The PDK used here is IHP SG13G2 with a modified .lib file: the timing, capacitance and power values were changed, while the .lef, .gds and wire RC files are unchanged. All results below are for the modified .lib, and differ from what the original PDK gives.

## src/rtl/mips_pkg.sv

```systemverilog
// rtl/mips_pkg.sv - shared execute-stage types for the multiplier and ALU decoder
package mips_pkg;

    // ALU decoder's alucontrol encoding that selects the multiply unit
    localparam logic [4:0] ALUCTL_MULT = 5'b10011;

    typedef enum logic [1:0] {
        MULT  = 2'b00,
        MULTU = 2'b01,
        MTHI  = 2'b10,
        MTLO  = 2'b11
    } mult_op_t;

    typedef enum logic [0:0] {
        IDLE = 1'b0,
        RUN  = 1'b1
    } mult_state_t;

endpackage

```

## src/rtl/mult_signfix.sv

```systemverilog
// rtl/mult_signfix.sv - operand magnitude and product sign correction
//
// Ports:
//   is_signed  : operands are two's complement (MULT)
//   a, b       : raw operands
//   neg        : product must be negated
//   prod       : unsigned magnitude product
//   a_mag      : |a| when signed, a otherwise
//   b_mag      : |b| when signed, b otherwise
//   result     : prod, or its two's-complement negation when neg is set
module mult_signfix #(
    parameter int WIDTH = 32
) (
    input  logic                 is_signed,
    input  logic [WIDTH-1:0]     a,
    input  logic [WIDTH-1:0]     b,
    input  logic                 neg,
    input  logic [2*WIDTH-1:0]   prod,
    output logic [WIDTH-1:0]     a_mag,
    output logic [WIDTH-1:0]     b_mag,
    output logic [2*WIDTH-1:0]   result
);

    // Negating the most negative value yields 2^(WIDTH-1), which is the
    // correct magnitude when read as unsigned.
    always_comb begin
        a_mag  = (is_signed && a[WIDTH-1]) ? (~a + WIDTH'(1)) : a;
        b_mag  = (is_signed && b[WIDTH-1]) ? (~b + WIDTH'(1)) : b;
        result = neg ? (~prod + (2*WIDTH)'(1)) : prod;
    end

endmodule

```

## src/rtl/mult_unit.sv

```systemverilog
// rtl/mult_unit.sv - iterative radix-2 shift-add multiplier with HI/LO registers
//
// Ports:
//   clk      : clock, rising edge
//   reset_n  : asynchronous active-low reset
//   start    : request strobe, only honoured in IDLE
//   op       : MULT / MULTU / MTHI / MTLO
//   srca     : multiplicand, or write data for MTHI/MTLO
//   srcb     : multiplier
//   busy     : high while a multiply is iterating
//   done     : one-cycle pulse after HI/LO commit
//   hi, lo   : architectural HI/LO registers
module mult_unit
    import mips_pkg::*;
#(
    parameter int WIDTH = 32,
    parameter int CNT_W = $clog2(WIDTH) + 1
) (
    input  logic             clk,
    input  logic             reset_n,
    input  logic             start,
    input  mult_op_t         op,
    input  logic [WIDTH-1:0] srca,
    input  logic [WIDTH-1:0] srcb,
    output logic             busy,
    output logic             done,
    output logic [WIDTH-1:0] hi,
    output logic [WIDTH-1:0] lo
);

    mult_state_t        state_q, state_d;
    logic [WIDTH-1:0]   mcand_q, mcand_d;
    logic [WIDTH-1:0]   mplier_q, mplier_d;
    logic [2*WIDTH:0]   acc_q, acc_d;
    logic [CNT_W-1:0]   cnt_q, cnt_d;
    logic               neg_q, neg_d;
    logic [WIDTH-1:0]   hi_q, hi_d;
    logic [WIDTH-1:0]   lo_q, lo_d;
    logic               done_q, done_d;

    logic [WIDTH-1:0]   a_mag, b_mag, addend;
    logic [WIDTH:0]     sum;
    logic [2*WIDTH:0]   acc_step;
    logic [2*WIDTH-1:0] result;

    mult_signfix #(.WIDTH(WIDTH)) u_signfix (
        .is_signed (op == MULT),
        .a         (srca),
        .b         (srcb),
        .neg       (neg_q),
        .prod      (acc_step[2*WIDTH-1:0]),
        .a_mag     (a_mag),
        .b_mag     (b_mag),
        .result    (result)
    );

    // One iteration: add into the upper half, carry lands in the spare MSB,
    // then the whole accumulator shifts right.
    always_comb begin
        addend   = mplier_q[0] ? mcand_q : '0;
        sum      = acc_q[2*WIDTH:WIDTH] + {1'b0, addend};
        acc_step = {sum, acc_q[WIDTH-1:0]} >> 1;
    end

    always_comb begin
        state_d  = state_q;
        mcand_d  = mcand_q;
        mplier_d = mplier_q;
        acc_d    = acc_q;
        cnt_d    = cnt_q;
        neg_d    = neg_q;
        hi_d     = hi_q;
        lo_d     = lo_q;
        done_d   = 1'b0;
        case (state_q)
            IDLE: begin
                if (start) begin
                    case (op)
                        MULT, MULTU: begin
                            mcand_d  = a_mag;
                            mplier_d = b_mag;
                            acc_d    = '0;
                            cnt_d    = '0;
                            neg_d    = (op == MULT) && (srca[WIDTH-1] ^ srcb[WIDTH-1]);
                            state_d  = RUN;
                        end
                        MTHI:    hi_d = srca;
                        default: lo_d = srca;
                    endcase
                end
            end
            default: begin
                acc_d    = acc_step;
                mplier_d = mplier_q >> 1;
                cnt_d    = cnt_q + CNT_W'(1);
                if (cnt_q == CNT_W'(WIDTH - 1)) begin
                    {hi_d, lo_d} = result;
                    state_d      = IDLE;
                    done_d       = 1'b1;
                end
            end
        endcase
    end

    always_ff @(posedge clk or negedge reset_n) begin
        if (!reset_n) begin
            state_q  <= IDLE;
            mcand_q  <= '0;
            mplier_q <= '0;
            acc_q    <= '0;
            cnt_q    <= '0;
            neg_q    <= 1'b0;
            hi_q     <= '0;
            lo_q     <= '0;
            done_q   <= 1'b0;
        end else begin
            state_q  <= state_d;
            mcand_q  <= mcand_d;
            mplier_q <= mplier_d;
            acc_q    <= acc_d;
            cnt_q    <= cnt_d;
            neg_q    <= neg_d;
            hi_q     <= hi_d;
            lo_q     <= lo_d;
            done_q   <= done_d;
        end
    end

    assign busy = (state_q == RUN);
    assign done = done_q;
    assign hi   = hi_q;
    assign lo   = lo_q;

endmodule

```

## config.mk

```make
export PLATFORM = ihp-sg13g2
export DESIGN_NAME = mult_unit
export DESIGN_NICKNAME = d
export VERILOG_FILES = /design/src/rtl/mips_pkg.sv /design/src/rtl/mult_signfix.sv /design/src/rtl/mult_unit.sv
export SDC_FILE = /design/constraint.sdc
export NUM_CORES = 1
export LEC_CHECK = 0
export ABC_AREA = 1
export CORE_MARGIN = 20
export CORE_UTILIZATION = 45
export CTS_CLUSTER_DIAMETER = 60
export DETAILED_ROUTE_END_ITERATION = 10
export DONT_BUFFER_PORTS = 1
export HOLD_SLACK_MARGIN = 0.06
export LIB_FILES = /design/modified/sg13g2_stdcell_typ_1p20V_25C.lib
export SETUP_SLACK_MARGIN = 0.3
export SLEW_MARGIN = 5
export SYNTH_ARGS = -nofsm -noshare
export SYNTH_HDL_FRONTEND = slang
export SYNTH_SLANG_ARGS = --single-unit
```

## constraint.sdc

```tcl
create_clock -name clk -period 12 [get_ports clk]
set_clock_uncertainty 0.2 [all_clocks]
set_input_delay 0 -clock clk [delete_from_list [all_inputs] [get_ports clk]]
set_output_delay 0 -clock clk [all_outputs]
set_load 0.02 [all_outputs]
```

## ihp-sg13g2_excerpts/config.mk

```make
# From ihp-sg13g2/config.mk (excerpt)
# A value set with ?= is a default, which the design's own settings replace.
export DONT_USE_CELLS += \
sg13g2_lgcp_1 \
sg13g2_sighold \
sg13g2_slgcp_1 \
sg13g2_dfrbp_2
export CORE_MARGIN ?= 17.5
export PLACE_DENSITY ?= 0.65
export MIN_ROUTING_LAYER    ?= Metal2
export MAX_ROUTING_LAYER    ?= Metal5
```

## ihp-sg13g2_excerpts/tech.lef

```lef
# From ihp-sg13g2/lef/sg13g2_tech.lef (excerpt)
LAYER Metal2
  TYPE ROUTING ;
  DIRECTION VERTICAL ;
  PITCH 0.48 ;
  WIDTH 0.20 ;
END Metal2
LAYER Metal3
  TYPE ROUTING ;
  DIRECTION HORIZONTAL ;
  PITCH 0.42 ;
  WIDTH 0.20 ;
END Metal3
LAYER Metal4
  TYPE ROUTING ;
  DIRECTION VERTICAL ;
  PITCH 0.48 ;
  WIDTH 0.20 ;
END Metal4
LAYER Metal5
  TYPE ROUTING ;
  DIRECTION HORIZONTAL ;
  PITCH 0.42 ;
  WIDTH 0.20 ;
END Metal5
# From ihp-sg13g2/lef/sg13g2_stdcell.lef (excerpt)
SITE CoreSite
  CLASS CORE ;
  SIZE 0.48 BY 3.78 ;
END CoreSite
```

## ihp-sg13g2_excerpts/setRC.tcl

```tcl
# From ihp-sg13g2/setRC.tcl (excerpt)
# Resistance in kohm and capacitance in pF, per um of wire. Final timing uses extracted values instead.
set_layer_rc -layer Metal2 -resistance 2.53519E-03 -capacitance 1.69121E-04
set_layer_rc -layer Metal3 -resistance 1.54329E-03 -capacitance 1.82832E-04
set_layer_rc -layer Metal4 -resistance 6.31424E-04 -capacitance 1.66454E-04
set_layer_rc -layer Metal5 -resistance 6.84051E-04 -capacitance 8.57431E-05
set_wire_rc -signal -resistance 2.07259E-03 -capacitance 1.73072E-04
set_wire_rc -clock -resistance 2.48603E-03 -capacitance 1.44812E-04
```

## ihp-sg13g2_excerpts/modified/cells.lib

```liberty
/* Modified .lib (not the original IHP SG13G2 values) */
/* An excerpt, not the whole library; the values are the modified ones that the flow read. It holds,
   for a selection of cell families, the type with the most instances after synthesis of the first
   run. It also covers part of the worst setup path after layout of the first run. Some of that
   path's arcs have their delay table, with only the index points near the path's slews and loads.
   Of an arc's conditions, only those that set its delay on the path are kept. Further tables are
   examples, with their first few index points only. Everything else is left out. */
/* /design/modified/sg13g2_stdcell_typ_1p20V_25C.lib (modified) */
library (sg13g2_stdcell_typ_1p20V_25C) {
  delay_model : table_lookup;
  capacitive_load_unit (1,pf);
  leakage_power_unit : "1pW";
  time_unit : "1ns";
  voltage_unit : "1V";
  nom_voltage : 1.2;
  power_lut_template (POWER_7x7ds1) {
    variable_1 : input_transition_time;
    variable_2 : total_output_net_capacitance;
  }
  lu_table_template (TIMING_DELAY_7x7ds1) {
    variable_1 : input_net_transition;
    variable_2 : total_output_net_capacitance;
  }
  power_lut_template (passive_POWER_7x1ds1) {
    variable_1 : input_transition_time;
  }
  cell (sg13g2_a21oi_1) {
    area : 9.072;
    cell_leakage_power : 90.4368;
    pin (Y) {
      direction : "output";
      function : "!((A1*A2)+B1)";
      max_capacitance : 0.3;
      internal_power () {
        related_pin : "B1";
        rise_power (POWER_7x7ds1) {
          index_1 ("0.0186, 0.0966");
          index_2 ("0.001, 0.0234, 0.039");
          values ( \
            "0.00324103, 0.00388768, 0.00382803", \
            "0.00315512, 0.00352801, 0.00359743" \
          );
        }
      }
    }
    pin (A1) {
      direction : "input";
      capacitance : 0.00355643;
    }
    pin (A2) {
      direction : "input";
      capacitance : 0.0035984;
    }
    pin (B1) {
      direction : "input";
      capacitance : 0.00339638;
    }
  }
  cell (sg13g2_a221oi_1) {
    area : 14.5152;
    pin (Y) {
      direction : "output";
      function : "!((A1*A2)+(B1*B2)+C1)";
      max_capacitance : 0.3;
      timing () {
        related_pin : "C1";
        timing_sense : negative_unate;
        timing_type : combinational;
        when : "(!A1 * !A2 * B1 * !B2)";
        cell_fall (TIMING_DELAY_7x7ds1) {
          index_1 ("0.0186, 0.0966");
          index_2 ("0.001, 0.0234");
          values ( \
            "0.0279344, 0.0850916", \
            "0.0557733, 0.136799" \
          );
        }
      }
    }
    pin (A1) {
      direction : "input";
      capacitance : 0.00350053;
    }
    pin (A2) {
      direction : "input";
      capacitance : 0.00354291;
    }
    pin (B1) {
      direction : "input";
      capacitance : 0.00345095;
    }
    pin (B2) {
      direction : "input";
      capacitance : 0.0035643;
    }
    pin (C1) {
      direction : "input";
      capacitance : 0.00336996;
    }
  }
  cell (sg13g2_and3_1) {
    area : 12.7008;
    cell_leakage_power : 118.796;
    pin (X) {
      direction : "output";
      function : "(A*B*C)";
      max_capacitance : 0.3;
      timing () {
        related_pin : "A";
        timing_sense : positive_unate;
        timing_type : combinational;
        cell_rise (TIMING_DELAY_7x7ds1) {
          index_1 ("0.0186, 0.0966");
          index_2 ("0.001, 0.0234");
          values ( \
            "0.151932, 0.279709", \
            "0.205673, 0.334312" \
          );
        }
      }
    }
    pin (A) {
      direction : "input";
      capacitance : 0.00306822;
    }
    pin (B) {
      direction : "input";
      capacitance : 0.00304244;
    }
    pin (C) {
      direction : "input";
      capacitance : 0.0030522;
    }
  }
  cell (sg13g2_buf_1) {
    area : 7.2576;
    cell_leakage_power : 102.595;
    pin (X) {
      direction : "output";
      function : "A";
      max_capacitance : 0.3;
    }
    pin (A) {
      direction : "input";
      capacitance : 0.00205968;
    }
  }
  cell (sg13g2_dfrbpq_1) {
    area : 48.9888;
    cell_leakage_power : 428.833;
    pin (Q) {
      direction : "output";
      function : "IQ";
      max_capacitance : 0.3;
      timing () {
        related_pin : "CLK";
        timing_sense : non_unate;
        timing_type : rising_edge;
        cell_rise (TIMING_DELAY_7x7ds1) {
          index_1 ("0.0186, 0.0966, 0.174");
          index_2 ("0.001, 0.0234, 0.039");
          values ( \
            "0.165691, 0.234849, 0.280764", \
            "0.205516, 0.275284, 0.321322", \
            "0.232725, 0.302365, 0.348391" \
          );
        }
      }
    }
    pin (CLK) {
      direction : "input";
      capacitance : 0.00243732;
      internal_power () {
        rise_power (passive_POWER_7x1ds1) {
          index_1 ("0.0186, 0.0966");
          values ( \
            "0.0124829, 0.0120464" \
          );
        }
      }
    }
    pin (D) {
      direction : "input";
      capacitance : 0.00124927;
    }
    pin (RESET_B) {
      direction : "input";
      capacitance : 0.00447626;
    }
    ff (IQ,IQN) {
      clear : "RESET_B'";
      clocked_on : "CLK";
      next_state : "D";
    }
  }
  cell (sg13g2_dlygate4sd3_1) {
    area : 16.3296;
    pin (X) {
      direction : "output";
      function : "A";
      max_capacitance : 0.3;
      timing () {
        related_pin : "A";
        timing_sense : positive_unate;
        timing_type : combinational;
        cell_fall (TIMING_DELAY_7x7ds1) {
          index_1 ("0.0186, 0.0966, 0.174");
          index_2 ("0.001, 0.0234, 0.039, 0.0648");
          values ( \
            "0.455841, 0.555056, 0.605188, 0.681783", \
            "0.510635, 0.60982, 0.659295, 0.736406", \
            "0.556537, 0.655801, 0.706016, 0.782446" \
          );
        }
      }
    }
    pin (A) {
      direction : "input";
      capacitance : 0.00136659;
    }
  }
  cell (sg13g2_inv_1) {
    area : 5.4432;
    cell_leakage_power : 57.9629;
    pin (Y) {
      direction : "output";
      function : "!(A)";
      max_capacitance : 0.3;
      timing () {
        related_pin : "A";
        timing_sense : negative_unate;
        timing_type : combinational;
        cell_rise (TIMING_DELAY_7x7ds1) {
          index_1 ("0.0186, 0.0966");
          index_2 ("0.001, 0.0234");
          values ( \
            "0.0324922, 0.134137", \
            "0.0629368, 0.201259" \
          );
        }
      }
    }
    pin (A) {
      direction : "input";
      capacitance : 0.00329757;
    }
  }
  cell (sg13g2_mux2_1) {
    area : 18.144;
    cell_leakage_power : 231.559;
    pin (X) {
      direction : "output";
      function : "(!S*A0)+(S*A1)";
      max_capacitance : 0.3;
      timing () {
        related_pin : "A0";
        timing_sense : positive_unate;
        timing_type : combinational;
        cell_rise (TIMING_DELAY_7x7ds1) {
          index_1 ("0.0186, 0.0966");
          index_2 ("0.001, 0.0234, 0.039");
          values ( \
            "0.0909821, 0.172309, 0.223429", \
            "0.13188, 0.213591, 0.264821" \
          );
        }
      }
    }
    pin (A0) {
      direction : "input";
      capacitance : 0.00258591;
    }
    pin (A1) {
      direction : "input";
      capacitance : 0.00268269;
    }
    pin (S) {
      direction : "input";
      capacitance : 0.00469679;
    }
  }
  cell (sg13g2_nand2b_1) {
    area : 9.072;
    cell_leakage_power : 133.763;
    pin (Y) {
      direction : "output";
      function : "!(!A_N*B)";
      max_capacitance : 0.3;
      timing () {
        related_pin : "A_N";
        timing_sense : positive_unate;
        timing_type : combinational;
        cell_rise (TIMING_DELAY_7x7ds1) {
          index_1 ("0.0186, 0.0966, 0.174");
          index_2 ("0.001, 0.0234, 0.039");
          values ( \
            "0.100013, 0.225721, 0.309281", \
            "0.164047, 0.290851, 0.374771", \
            "0.204432, 0.332396, 0.416183" \
          );
        }
      }
    }
    pin (A_N) {
      direction : "input";
      capacitance : 0.00251124;
    }
    pin (B) {
      direction : "input";
      capacitance : 0.00338841;
    }
  }
  cell (sg13g2_nor2_1) {
    area : 7.2576;
    cell_leakage_power : 58.8757;
    pin (Y) {
      direction : "output";
      function : "!(A+B)";
      max_capacitance : 0.3;
      timing () {
        related_pin : "B";
        timing_sense : negative_unate;
        timing_type : combinational;
        cell_rise (TIMING_DELAY_7x7ds1) {
          index_1 ("0.0186, 0.0966, 0.174");
          index_2 ("0.001, 0.0234");
          values ( \
            "0.036507, 0.172921", \
            "0.0600678, 0.209284", \
            "0.0727944, 0.243542" \
          );
        }
        cell_fall (TIMING_DELAY_7x7ds1) {
          index_1 ("0.0186, 0.0966");
          index_2 ("0.001, 0.0234");
          values ( \
            "0.0225969, 0.0759528", \
            "0.0444924, 0.123374" \
          );
        }
      }
      internal_power () {
        related_pin : "B";
        rise_power (POWER_7x7ds1) {
          index_1 ("0.0186, 0.0966");
          index_2 ("0.001, 0.0234");
          values ( \
            "0.00264085, 0.00313479", \
            "0.00254223, 0.00283533" \
          );
        }
      }
    }
    pin (A) {
      direction : "input";
      capacitance : 0.00264539;
    }
    pin (B) {
      direction : "input";
      capacitance : 0.00253958;
    }
  }
  cell (sg13g2_or2_1) {
    area : 9.072;
    cell_leakage_power : 78.1286;
    pin (X) {
      direction : "output";
      function : "(A+B)";
      max_capacitance : 0.3;
      timing () {
        related_pin : "A";
        timing_sense : positive_unate;
        timing_type : combinational;
        cell_rise (TIMING_DELAY_7x7ds1) {
          index_1 ("0.0186, 0.0966, 0.174");
          index_2 ("0.001, 0.0234");
          values ( \
            "0.0687674, 0.149256", \
            "0.114107, 0.195234", \
            "0.143346, 0.225534" \
          );
        }
      }
    }
    pin (A) {
      direction : "input";
      capacitance : 0.00219719;
    }
    pin (B) {
      direction : "input";
      capacitance : 0.00204444;
    }
  }
  cell (sg13g2_xnor2_1) {
    area : 14.5152;
    cell_leakage_power : 222.034;
    pin (Y) {
      direction : "output";
      function : "!(A^B)";
      max_capacitance : 0.3;
      timing () {
        related_pin : "B";
        timing_sense : positive_unate;
        timing_type : combinational;
        when : "A";
        cell_fall (TIMING_DELAY_7x7ds1) {
          index_1 ("0.0186, 0.0966, 0.174");
          index_2 ("0.001, 0.0234, 0.039");
          values ( \
            "0.0834503, 0.1893, 0.263102", \
            "0.120591, 0.22924, 0.303297", \
            "0.144708, 0.254699, 0.32873" \
          );
        }
      }
    }
    pin (A) {
      direction : "input";
      capacitance : 0.00455365;
    }
    pin (B) {
      direction : "input";
      capacitance : 0.00412153;
    }
  }
}
```

Results with the modified .lib:
Use of the excerpt's cells after synthesis of the first run
Cells by type: inv_1 (number 360, total area 1959.6 um^2); nor2_1 (number 286, total area 2075.7 um^2); a21oi_1 (number 251, total area 2277.1 um^2); dfrbpq_1 (number 200, total area 9797.8 um^2); buf_1 (number 90, total area 653.2 um^2); xnor2_1 (number 57, total area 827.4 um^2); a221oi_1 (number 45, total area 653.2 um^2); and3_1 (number 29, total area 368.3 um^2); nand2b_1 (number 15, total area 136.1 um^2); mux2_1 (number 4, total area 72.6 um^2); or2_1 (number 3, total area 27.2 um^2); types not in the excerpt (17) (number 410, total area 4232.9 um^2); total (number 1750, total area 23080.9 um^2).

Cell delays on the worst setup path of the routed design of the first run
Extracted parasitics: loads include the wires, and delays are computed at the effective capacitance, not at the whole load.

Path kind: input port to flip-flop. Arrival at the input port: 0.0000 ns.

Arcs: dlygate4sd3_1 (arc A to X, edge in and out fall to fall, input wire delay 0.0001 ns, input transition 0.0002 ns, output load 0.0242 pF, cell delay 0.5444 ns); nor3_2 (arc B to Y, edge in and out fall to rise, input wire delay 0.0004 ns, input transition 0.1263 ns, output load 0.0151 pF, cell delay 0.1652 ns); inv_1 (arc A to Y, edge in and out rise to fall, input wire delay 0.0003 ns, input transition 0.1369 ns, output load 0.0032 pF, cell delay 0.0852 ns); nor3_1 (arc C to Y, edge in and out fall to rise, input wire delay 0.0000 ns, input transition 0.0578 ns, output load 0.0080 pF, cell delay 0.1354 ns); inv_1 (arc A to Y, edge in and out rise to fall, input wire delay 0.0000 ns, input transition 0.1470 ns, output load 0.0052 pF, cell delay 0.1012 ns); nor2_2 (arc B to Y, edge in and out fall to rise, input wire delay 0.0000 ns, input transition 0.0688 ns, output load 0.0131 pF, cell delay 0.0884 ns); inv_1 (arc A to Y, edge in and out rise to fall, input wire delay 0.0001 ns, input transition 0.0786 ns, output load 0.0040 pF, cell delay 0.0708 ns); nor3_1 (arc C to Y, edge in and out fall to rise, input wire delay 0.0000 ns, input transition 0.0465 ns, output load 0.0096 pF, cell delay 0.1462 ns); inv_1 (arc A to Y, edge in and out rise to fall, input wire delay 0.0001 ns, input transition 0.1662 ns, output load 0.0090 pF, cell delay 0.1337 ns); nor2_2 (arc B to Y, edge in and out fall to rise, input wire delay 0.0001 ns, input transition 0.0942 ns, output load 0.0110 pF, cell delay 0.0899 ns); inv_1 (arc A to Y, edge in and out rise to fall, input wire delay 0.0001 ns, input transition 0.0742 ns, output load 0.0102 pF, cell delay 0.0998 ns); nor3_2 (arc C to Y, edge in and out fall to rise, input wire delay 0.0002 ns, input transition 0.0743 ns, output load 0.0166 pF, cell delay 0.1390 ns); [20 not listed]; inv_1 (arc A to Y, edge in and out rise to fall, input wire delay 0.0001 ns, input transition 0.0522 ns, output load 0.0056 pF, cell delay 0.0656 ns); nor3_2 (arc C to Y, edge in and out fall to rise, input wire delay 0.0000 ns, input transition 0.0458 ns, output load 0.0107 pF, cell delay 0.1018 ns); dlygate4sd3_1 (arc A to X, edge in and out rise to rise, input wire delay 0.0001 ns, input transition 0.1081 ns, output load 0.0139 pF, cell delay 0.5525 ns); and3_1 (arc A to X, edge in and out rise to rise, input wire delay 0.0002 ns, input transition 0.0954 ns, output load 0.0083 pF, cell delay 0.2470 ns); dlygate4sd3_1 (arc A to X, edge in and out rise to rise, input wire delay 0.0000 ns, input transition 0.0876 ns, output load 0.0073 pF, cell delay 0.5116 ns); nor2_1 (arc B to Y, edge in and out rise to fall, input wire delay 0.0001 ns, input transition 0.0630 ns, output load 0.0036 pF, cell delay 0.0430 ns); dlygate4sd3_1 (arc A to X, edge in and out fall to fall, input wire delay 0.0000 ns, input transition 0.0573 ns, output load 0.0053 pF, cell delay 0.5020 ns); xnor2_1 (arc B to Y, edge in and out fall to fall, input wire delay 0.0000 ns, input transition 0.0548 ns, output load 0.0039 pF, cell delay 0.1147 ns); nor2_1 (arc B to Y, edge in and out fall to rise, input wire delay 0.0000 ns, input transition 0.0572 ns, output load 0.0072 pF, cell delay 0.0879 ns); a221oi_1 (arc C1 to Y, edge in and out rise to fall, input wire delay 0.0001 ns, input transition 0.0916 ns, output load 0.0041 pF, cell delay 0.0651 ns); dlygate4sd3_1 (arc A to X, edge in and out fall to fall, input wire delay 0.0000 ns, input transition 0.1075 ns, output load 0.0048 pF, cell delay 0.5341 ns); inv_1 (arc A to Y, edge in and out fall to rise, input wire delay 0.0000 ns, input transition 0.0533 ns, output load 0.0018 pF, cell delay 0.0502 ns).

Data arrival time: 7.4642 ns. Required time: 12.1534 ns. Slack: 4.6892 ns.

Results with the modified .lib:
==> results.cfg, run 1 <==
[critical_path]
critPathArrivalTime_ns = 7.46
regToRegSetupSlack_ns = 7.43
end_kind = flop
critPathKind = input port to flop
r2r-end = hi[24]$_DFFE_PN0P_
critPathRequiredTime_ns = 12.15
slowest_stage = dlygate4sd3_1
rr_worst_depth = 28
r2r_start = acc_q[2]$_DFFE_PN0P_
critPathMaxFanout = 3
start_kind = input port
worst_path_largest_cell_delay_ns = 0.55
crit_top_cell = inv_1

[min_path]
holdPathStages = 4
hold_path_end = mcand_q[30]$_DFFE_PN0P_
hp-class = input port to flop
hp-start = srca[30]

[power_and_ir_drop]
pwr-share-seq = 0.462
finalPower_mw = 3.69
combPwrFrac = 0.361
leakage_nw = 1080
cell_internal_pwr_mw = 2.60
clkPwrFrac = 0.178
switchingPower_mw = 1.09
powerDensity_mw_per_mm2 = 134
swShare = 0.295
vdd.ir_drop.worst_v = 0.00210

[timing]
finalHoldViolCount = 0
fanout_violations = 1
finalWorstSetupSlack_ns = 4.69
max_freq_mhz = 137
finalCritPeriodShare = 0.609
slew_headroom = 0.794
setup_viol = 0
tns_ns = 0
tightest_slew_ns = 0.516
min_period_ns = 7.31
rsz0062_at_grt = no
final_max_slew_viol_count = 0

[routing]
drtIter0Drc = 683
drt_wl_total_um = 54500
routedWlPerCell_um = 27.1
num_vias = 12400
dr.pass1.iters = 5
route.detailed.drc = 0
viasPerCell = 6.15
ant_nets = 0

[final_layout]
stdcell_area_mm2 = 0.0275
diodes = 0
nNetsFinal = 2073
drive_gt1_frac = 0.0567
areaGrowthSynthToFinish_pct = 19.4

[clock_network]
clockBufferDepth = 3
cts_tree = built
numCtsBuffers = 49
post_cts_resized = 0
clock_latency_ns = 0.48
cts_setup_buffers = 0
hold_buffers = 157
cts_max_level = 5
clock_tree.root_cell = buf_8
clk_pin_slew_worst_paths_ns = 0.04
cts.sinks = 200

[global_route]
gr-max-usage-layer = Metal2
grtUsagemetal2 = 0.240
grt_max_degree = 201
overflow = 0
gr-usage-metal4 = 0.00326
grtUsagemetal3 = 0.152
antenna_found_initial = 0
grt_first_pass_wirelength_um = 81500
grt_pass1_vias = 12100
grt_use_total = 0.0964

[floorplanning]
rows = 59
n_tap_cell = 0
fp.dieH_um = 266
die_w_um = 266
initial_core_util = 0.458
dieArea_mm2 = 0.0710
core_area_mm2 = 0.0504
pin_count = 135

[synthesis]
yosysWarnings = 1
synth.distinct_cells = 28
synthCells = 1750
syn_area_per_cell_um2 = 13.2
syn_area_mm2 = 0.0231
yosysSeqAreaShare = 0.424
synth_fp_nets = 1819
ys_seq_elements = 200

[place]
dp_hpwl_um = 38900
io_buffers = 0
place_ws_ns = 7.50
gpl.final_weighted_congestion = 0.538
place_area_mm2 = 0.0231

[job]
drv_cap = 0

[status]
status = finished, violations left
violations = fanout limit
## worst max-delay path by stage
stage,from,end,slack [ns],depth (start not counted)
3_3_place_gp,acc_q[2]$_DFFE_PN0P_,hi[31]$_DFFE_PN0P_,7.62,30
4_1_cts,srcb[0],mplier_q[30]$_DFFE_PN0P_,5.19,44
6_report,srcb[0],mplier_q[30]$_DFFE_PN0P_,4.69,44
2_1_floorplan,acc_q[2]$_DFFE_PN0P_,hi[31]$_DFFE_PN0P_,8.17,30
3_5_place_dp,acc_q[2]$_DFFE_PN0P_,hi[31]$_DFFE_PN0P_,7.50,30
5_1_grt,srcb[0],mplier_q[30]$_DFFE_PN0P_,4.26,44
## synthesized netlist by cell type
cell      instances  area (um^2)
a221oi_1         45          653
nand2_1          14          102
mux2_1            4         72.6
nor3_2           15          245
nor2b_2           2         25.4
nand2_2           2         21.8
nor2_2            9         98.0
xnor2_1          57          827
dfrbpq_1        200         9800
nand3_1           2         18.1
buf_1            90          653
and2_1            7         63.5
inv_1           360         1960
buf_2             4         36.3
xor2_1           28          406
a21oi_1         251         2280
nor2_1          286         2080
and3_1           29          368
inv_2            13         94.3
nor3_1          147         1330
a22oi_1          50          542
or2_1             3         27.2
nor2b_1          95          862
a21o_1            2         25.4
nor4_1            4         43.5
nand2b_1         15          136
nor4_2           13          283
inv_4             3         32.7
## metrics by stage
stage	instances	hold WS, ns	util
after floorplan	1750	-0.0972	-
after global placement	1760	-0.0295	0.459
after detailed placement	1760	-0.0274	0.459
after CTS	1974	0.0651	0.541
after global routing	2010	0.0820	0.546
final	2010	0.112	0.546
## area by class of cell
cell class	instances	area, um^2
Sequential cell	200	9800
Fill cell	2792	22900
Multi-Input combinational cell	1080	10500
Timing Repair Buffer	297	3580
Inverter	376	2090
Clock buffer	57	1580
## cell usage in the layout (no fill, tap or decap), drive strengths merged
| cell | n |
|---|---|
| nand2 | 16 |
| xnor2 | 57 |
| a22oi | 50 |
| dlygate4sd3 | 157 |
| a21oi | 251 |
| nor2 | 295 |
| nor3 | 162 |
| nor2b | 97 |
| a21o | 2 |
| a221oi | 45 |
| buf | 197 |
| nand2b | 15 |
| xor2 | 28 |
| nor4 | 17 |
| and2 | 7 |
| nand3 | 2 |
| or2 | 3 |
| and3 | 29 |
| mux2 | 4 |
| dfrbpq | 200 |
| inv | 376 |
## power by group through the flow
stage | Clock (mW) | Combinational [mW] | Sequential, mW
final | 0.655 | 1.33 | 1.70
after global routing | 0.688 | 1.47 | 1.73
after CTS | 0.659 | 1.31 | 1.73
after detailed placement | 0 | 1.22 | 1.72
after global placement | 0 | 1.20 | 1.71
after floorplan | 0 | 1.01 | 1.64
## layer usage
metal,wire (um),up-vias
Metal5,24,-
Metal4,2130,4
Metal3,24100,349
Metal2,28300,5735
Metal1,-,6272
## state kept, by name, summed over array words and instances, names as in the netlist
name and flops:
acc_q 63, hi 32, lo 32, mcand_q 32
mplier_q 32, cnt_q 6, busy 1, done 1
neg_q 1
## kinds of logic (layout without fill, tap and decap cells)
kind of cell	count (synthesis)	count (layout)	share of synthesized area
and+or+nand+nor	643	643	0.247
buffers and inverters	470	730	0.120
AOI/OAI and AO/OA	348	348	0.152
DFF	200	200	0.424
xor gates and xnor gates	85	85	0.0535
muxes	4	4	0.00314
## critical path, delay by kind of cell
kind,cells,cell delay (ns)
compound gates,1,0.07
xor+xnor,1,0.11
buf+inv,23,5.09
simple gates,19,2.20
Note: power is estimated with default switching activity, not from simulation.
==> run 2, diff against run 1 <==
==> constraint.sdc (replaced) <==
create_clock -name clk -period 6.62 [get_ports clk]
set_clock_uncertainty 0.2 [all_clocks]
set_input_delay 0 -clock clk [delete_from_list [all_inputs] [get_ports clk]]
set_output_delay 0 -clock clk [all_outputs]
set_load 0.02 [all_outputs]
Results with the modified .lib:
==> run 2 against run 1 <==
  * The flow still finishes with violations (fanout limit)
  * Sequential cell count stayed put
  * Core utilization down 0.13 points
  * Total power rose by 81%
  * Wire length increased by 1.5%
  * Die area is the same
  * Largest power group unchanged
==> results.cfg, run 2 (synthesized netlist as in run 1, its figures left out) <==
[status]
status = finished, violations left
violations = fanout limit

[place]
dp_hpwl_um = 39300
place_area_mm2 = 0.0231
io_buffers = 0
gpl.final_weighted_congestion = 0.540

[min_path]
hp-class = input port to flop
holdPathStages = 4

[floorplanning]
die_w_um = 266
dieArea_mm2 = 0.0710
core_area_mm2 = 0.0504
fp.dieH_um = 266
rows = 59
initial_core_util = 0.458
n_tap_cell = 0
pin_count = 135

[clock_network]
clock_latency_ns = 0.49
cts_tree = built
cts_max_level = 5
cts.sinks = 200
clock_tree.root_cell = buf_8
clk_pin_slew_worst_paths_ns = 0.04
numCtsBuffers = 49
clockBufferDepth = 3

[final_layout]
utilization = 0.545
areaGrowthSynthToFinish_pct = 19.1
drive_gt1_frac = 0.0589
most-common-layout-cells = 359 x inv_1, 285 x nor2_1, 251 x a21oi_1
largest_reg_flops = 63
mostFrequentLayoutCell = inv_1
regArea_mm2 = 0.00980
nFillCells = 2842
multi_input_area_mm2 = 0.0105
stdcell_area_mm2 = 0.0275
nNetsFinal = 2068
top_register = acc_q
diodes = 0

[routing]
drt-metal2-wl_um = 28400
top_layer_used = Metal5
routedWlPerCell_um = 27.6
wl_metal4_um = 2680
viasPerCell = 6.20
drt_wl_total_um = 55400
dr.pass1.iters = 4
ant_nets = 0
route.detailed.drc = 0
route.metal3.wl_um = 24300
num_vias = 12400
drtIter0Drc = 743

[critical_path]
critPathArrivalTime_ns = 6.08
critPathRequiredTime_ns = 6.78
critPathMaxFanout = 4
worst_path_largest_cell_delay_ns = 0.55
critPathKind = input port to flop
end_kind = flop
rr_worst_depth = 30
start_kind = input port
slowest_stage = dlygate4sd3_1
crit_top_cell = inv_1

[timing]
tns_ns = 0
slew_headroom = 0.801
fanout_violations = 1
finalCritPeriodShare = 0.895
min_period_ns = 5.93
finalHoldViolCount = 0
setup_viol = 0
tightest_slew_ns = 0.500
max_freq_mhz = 169
final_max_slew_viol_count = 0
rsz0062_at_grt = no

[global_route]
overflow = 0
grt_use_total = 0.0983
grt_max_degree = 201
grt_first_pass_wirelength_um = 83000
antenna_found_initial = 0
grt_pass1_vias = 12200

[job]
drv_cap = 0

[power_and_ir_drop]
leakage_nw = 1080
finalPower_mw = 6.68
vdd.ir_drop.worst_v = 0.00909
powerDensity_mw_per_mm2 = 243
==> run 2: cell types whose count changed in the layout (fill, tap and decap cells not counted) <==
cell	delta
nor2_1	-1
nor3_2	+2
inv_1	-1
nor3_1	-2
dlygate4sd2_1	+1
nor2_2	+1
dlygate4sd3_1	-6
inv_2	+1
==> run 2: final timing paths <==
path / start / endpoint / slack [ns]
min in group asynchronous: reset_n / acc_q[7]$_DFFE_PN0P_ / 0.31
hold / removal: srca[22] / mcand_q[22]$_DFFE_PN0P_ / 0.1
max in group asynchronous: reset_n / acc_q[3]$_DFFE_PN0P_ / 4.64
setup reg to reg: acc_q[2]$_DFFE_PN0P_ / hi[31]$_DFFE_PN0P_ / 2.04
setup / recovery: srcb[0] / mplier_q[30]$_DFFE_PN0P_ / 0.69
hold reg to reg: cnt_q[5]$_DFFE_PN0P_ / done$_DFF_PN0_ / 0.11
==> run 2: metal layers <==
layer   GRT usage  vias to the layer above
Metal5          0                        -
Metal3      0.152                      379
Metal1          -                     6263
Metal4    0.00646                        6
Metal2      0.245                     5792
==> run 2: timing repair <==
action | 4_1_cts | 5_1_grt
gates resized for setup | 0 | 5
hold buffers | 152 | 1
setup buffers | 0 | 2
endpoints found under the hold margin | 338 | 1
endpoints found under the setup margin | 0 | 3
==> run 2: power breakdown <==
part	total (mW)	internal [mW]	switching, mW
combinational	2.41	1.17	1.23
clock	1.19	0.824	0.367
sequential	3.09	2.70	0.390
==> run 2: area by class of cell <==
| type | instances | share of cell area |
|---|---|---|
| Inverter | 376 | 0.0760 |
| Clock buffer | 57 | 0.0574 |
| Sequential cell | 200 | 0.356 |
| Timing Repair Buffer | 292 | 0.127 |
| Multi-Input combinational cell | 1080 | 0.383 |
==> run 2: per-stage QoR <==
| stage | instances | setup WS, ns | hold WS [ns] |
|---|---|---|---|
| final | 2005 | 0.695 | 0.0964 |
| after floorplan | 1750 | 2.79 | -0.0972 |
| after global placement | 1759 | 2.25 | -0.0337 |
| after detailed placement | 1759 | 2.12 | -0.0299 |
| after global routing | 2005 | 0.355 | 0.0788 |
| after CTS | 1968 | 0.523 | 0.0604 |
==> run 2: critical path: cells and delay by family <==
kind | cells | cell delay (ns)
AO/OA/AOI/OAI | 1 | 0.14
XOR/XNOR | 1 | 0.09
buffers and inverters | 20 | 3.57
AND/OR/NAND/NOR | 19 | 2.29
==> run 3, diff against run 2 <==
--- a/config.mk
+++ b/config.mk
@@ -5,7 +5,6 @@
 export SDC_FILE = /design/constraint.sdc
 export NUM_CORES = 1
 export LEC_CHECK = 0
-export ABC_AREA = 1
 export CORE_MARGIN = 20
 export CORE_UTILIZATION = 45
 export CTS_CLUSTER_DIAMETER = 60
Results with the modified .lib:
==> run 3 against run 2 <==
  * The run still ends with fanout limit unresolved
  * Sequential cell count did not move
  * Final cell count rose by 4.5%
  * Register-to-register slack worse by 0.91 ns
  * Worst hold slack worse by 0.0035 ns
  * Clock-buffer cell count unchanged
  * Sequential power rose by 1%
  * Largest power group unchanged
  * Highest routed layer is now Metal4
==> results.cfg, run 3 <==
[status]
status = finished, violations left
violations = fanout limit

[clock_network]
cts_max_level = 5
cts_setup_buffers = 0
clk_pin_slew_worst_paths_ns = 0.04
post_cts_resized = 0
clock_tree.root_cell = buf_8
clockBufferDepth = 3
clock_latency_ns = 0.48
cts.sinks = 200
numCtsBuffers = 49
cts_tree = built
hold_buffers = 130

[timing]
fanout_violations = 1
hold_slack_ns = 0.0928
min_period_ns = 5.69
finalCritPeriodShare = 0.860
slew_headroom = 0.728
tns_ns = 0
final_max_slew_viol_count = 0
setup_viol = 0
max_freq_mhz = 176
tightest_slew_ns = 0.682
finalHoldViolCount = 0
rsz0062_at_grt = no

[floorplanning]
rows = 63
initial_core_util = 0.459
fp.dieH_um = 282
die_w_um = 282
dieArea_mm2 = 0.0798
pin_count = 135
n_tap_cell = 0
core_area_mm2 = 0.0576

[synthesis]
synth_common_cells = 288 x nand2_1, 269 x o21ai_1, 200 x dfrbpq_1
synth.distinct_cells = 33
yosys-top-cells-area = dfrbpq_1 37%, o21ai_1 9.2%, nand2_1 7.9%
yosysTopAreaCell = dfrbpq_1
yosysSeqAreaShare = 0.370
ys_seq_elements = 200
ys.flop_type = dfrbpq_1
yosysMostFrequentCell = nand2_1
yosysWarnings = 1
synth_fp_nets = 2035
synth_top_area_frac = 0.370
syn_area_per_cell_um2 = 13.5
syn_area_mm2 = 0.0265
synthCells = 1966

[critical_path]
critPathRequiredTime_ns = 6.77
rr_worst_depth = 18
startpoint = srca[0]
regToRegSetupSlack_ns = 1.13
worst_path_largest_cell_delay_ns = 0.60
critPathArrivalTime_ns = 5.85
start_kind = input port
slowest_stage = dlygate4sd3_1
end_kind = flop
crit_chain = dlygate4sd3_1 -> nor4_1 -> and4_1 -> and4_1 -> and4_1 -> nand3b_1 -> nor2_1 -> nand2b_2 -> nor4_2 -> dlygate4sd3_1 -> nand2b_2 -> nor4_1 -> nand2b_1 -> nor3_1 -> o21ai_1 -> dlygate4sd3_1 -> o21ai_1 -> dlygate4sd3_1
crit_top_cell = dlygate4sd3_1
r2r-end = hi[31]$_DFFE_PN0P_
r2r_start = mplier_q[0]$_DFFE_PN0P_
critPathKind = input port to flop
critPathMaxFanout = 6
setup.worst_path.end = mcand_q[31]$_DFFE_PN0P_

[power_and_ir_drop]
cell_internal_pwr_mw = 4.59
pwr-share-seq = 0.475
clkPwrFrac = 0.180
leakage_nw = 1310
combPwrFrac = 0.344
finalPower_mw = 6.59
vdd.ir_drop.worst_v = 0.00894
powerDensity_mw_per_mm2 = 223
switchingPower_mw = 2.00
swShare = 0.304

[routing]
drt_wl_total_um = 62200
route.detailed.drc = 0
num_vias = 14000
viasPerCell = 6.68
drtIter0Drc = 903
routedWlPerCell_um = 29.7
ant_nets = 0
dr.pass1.iters = 5

[global_route]
grt_use_total = 0.0983
grt_first_pass_wirelength_um = 93300
gr-max-usage-layer = Metal2
grtUsagemetal2 = 0.244
overflow = 0
gr-usage-metal4 = 0.00929
grtUsagemetal3 = 0.151
grt_pass1_vias = 13400
grt_max_degree = 201
antenna_found_initial = 1

[final_layout]
areaGrowthSynthToFinish_pct = 11.7
diodes = 0
nFillCells = 3303
nNetsFinal = 2158
largest_reg_flops = 63
top_register = acc_q
mostFrequentLayoutCell = nand2_1
utilization = 0.513
most-common-layout-cells = 288 x nand2_1, 269 x o21ai_1, 200 x dfrbpq_1
drive_gt1_frac = 0.0344

[job]
drv_cap = 0

[place]
dp_hpwl_um = 45200
io_buffers = 0
gpl.final_weighted_congestion = 0.515

[min_path]
hp-class = input port to flop
run 3: routing by layer:
layer / vias to the layer above / routed length (um)
Metal1: 6932 / -
Metal2: 6551 / 31300
Metal3: 509 / 26900
Metal4: 0 / 3980
Metal5: - / 0
run 3: kinds of logic (layout without fill, tap and decap cells):
kind of cell           after synthesis  in the layout  synth area share
AND/OR/NAND/NOR                    746            746             0.243
buffers and inverters              315            444            0.0897
AO/OA/AOI/OAI                      494            494             0.178
multiplexers                        28             28            0.0192
XOR/XNOR                           183            183             0.100
flip-flops                         200            200             0.370
run 3: worst min path at each step:
stage                     startpoint                        to  slack (ns)  cells past startpoint
after global placement       srca[0]    mcand_q[0]$_DFFE_PN0P_       -0.04                      1
after global routing         srca[2]    mcand_q[3]$_DFFE_PN0P_         0.1                      5
after floorplan              reset_n     acc_q[10]$_DFFE_PN0P_        -0.1                      0
after CTS                      start  mplier_q[17]$_DFFE_PN0P_        0.06                      5
final                        srca[2]    mcand_q[3]$_DFFE_PN0P_        0.09                      5
after detailed placement     srca[0]    mcand_q[0]$_DFFE_PN0P_       -0.03                      1
run 3: final cells by class:
class / count / area [um^2] / share of cell area
Sequential cell: 200 / 9800 / 0.332
Timing Repair Buffer: 326 / 3550 / 0.120
Inverter: 61 / 332 / 0.0112
Multi-Input combinational cell: 1451 / 14300 / 0.484
Clock buffer: 57 / 1580 / 0.0534
run 3: critical path, delay by kind of cell:
family	cells	cell delay, ns
buf+inv	4	2.22
simple gates	12	3.40
compound gates	2	0.24
run 3: metrics by stage:
| step | cells | cell area (um^2) | setup WS (ns) |
|---|---|---|---|
| 4_1_cts | 2063 | 29300 | 0.563 |
| 5_1_grt | 2095 | 29500 | 0.529 |
| 6_report | 2095 | 29500 | 0.925 |
| 3_5_place_dp | 1876 | 25600 | 1.28 |
| 3_3_place_gp | 1876 | 25600 | 1.50 |
| 2_1_floorplan | 1966 | 26500 | 2.53 |
run 3: power by group through the flow:
stage	combinational (mW)	clock (mW)	sequential, mW
finish	2.27	1.19	3.13
floorplan	2.00	0	2.86
detailed placement	2.12	0	3.16
global route	2.48	1.25	3.19
CTS	2.24	1.19	3.18
global placement	2.09	0	3.15
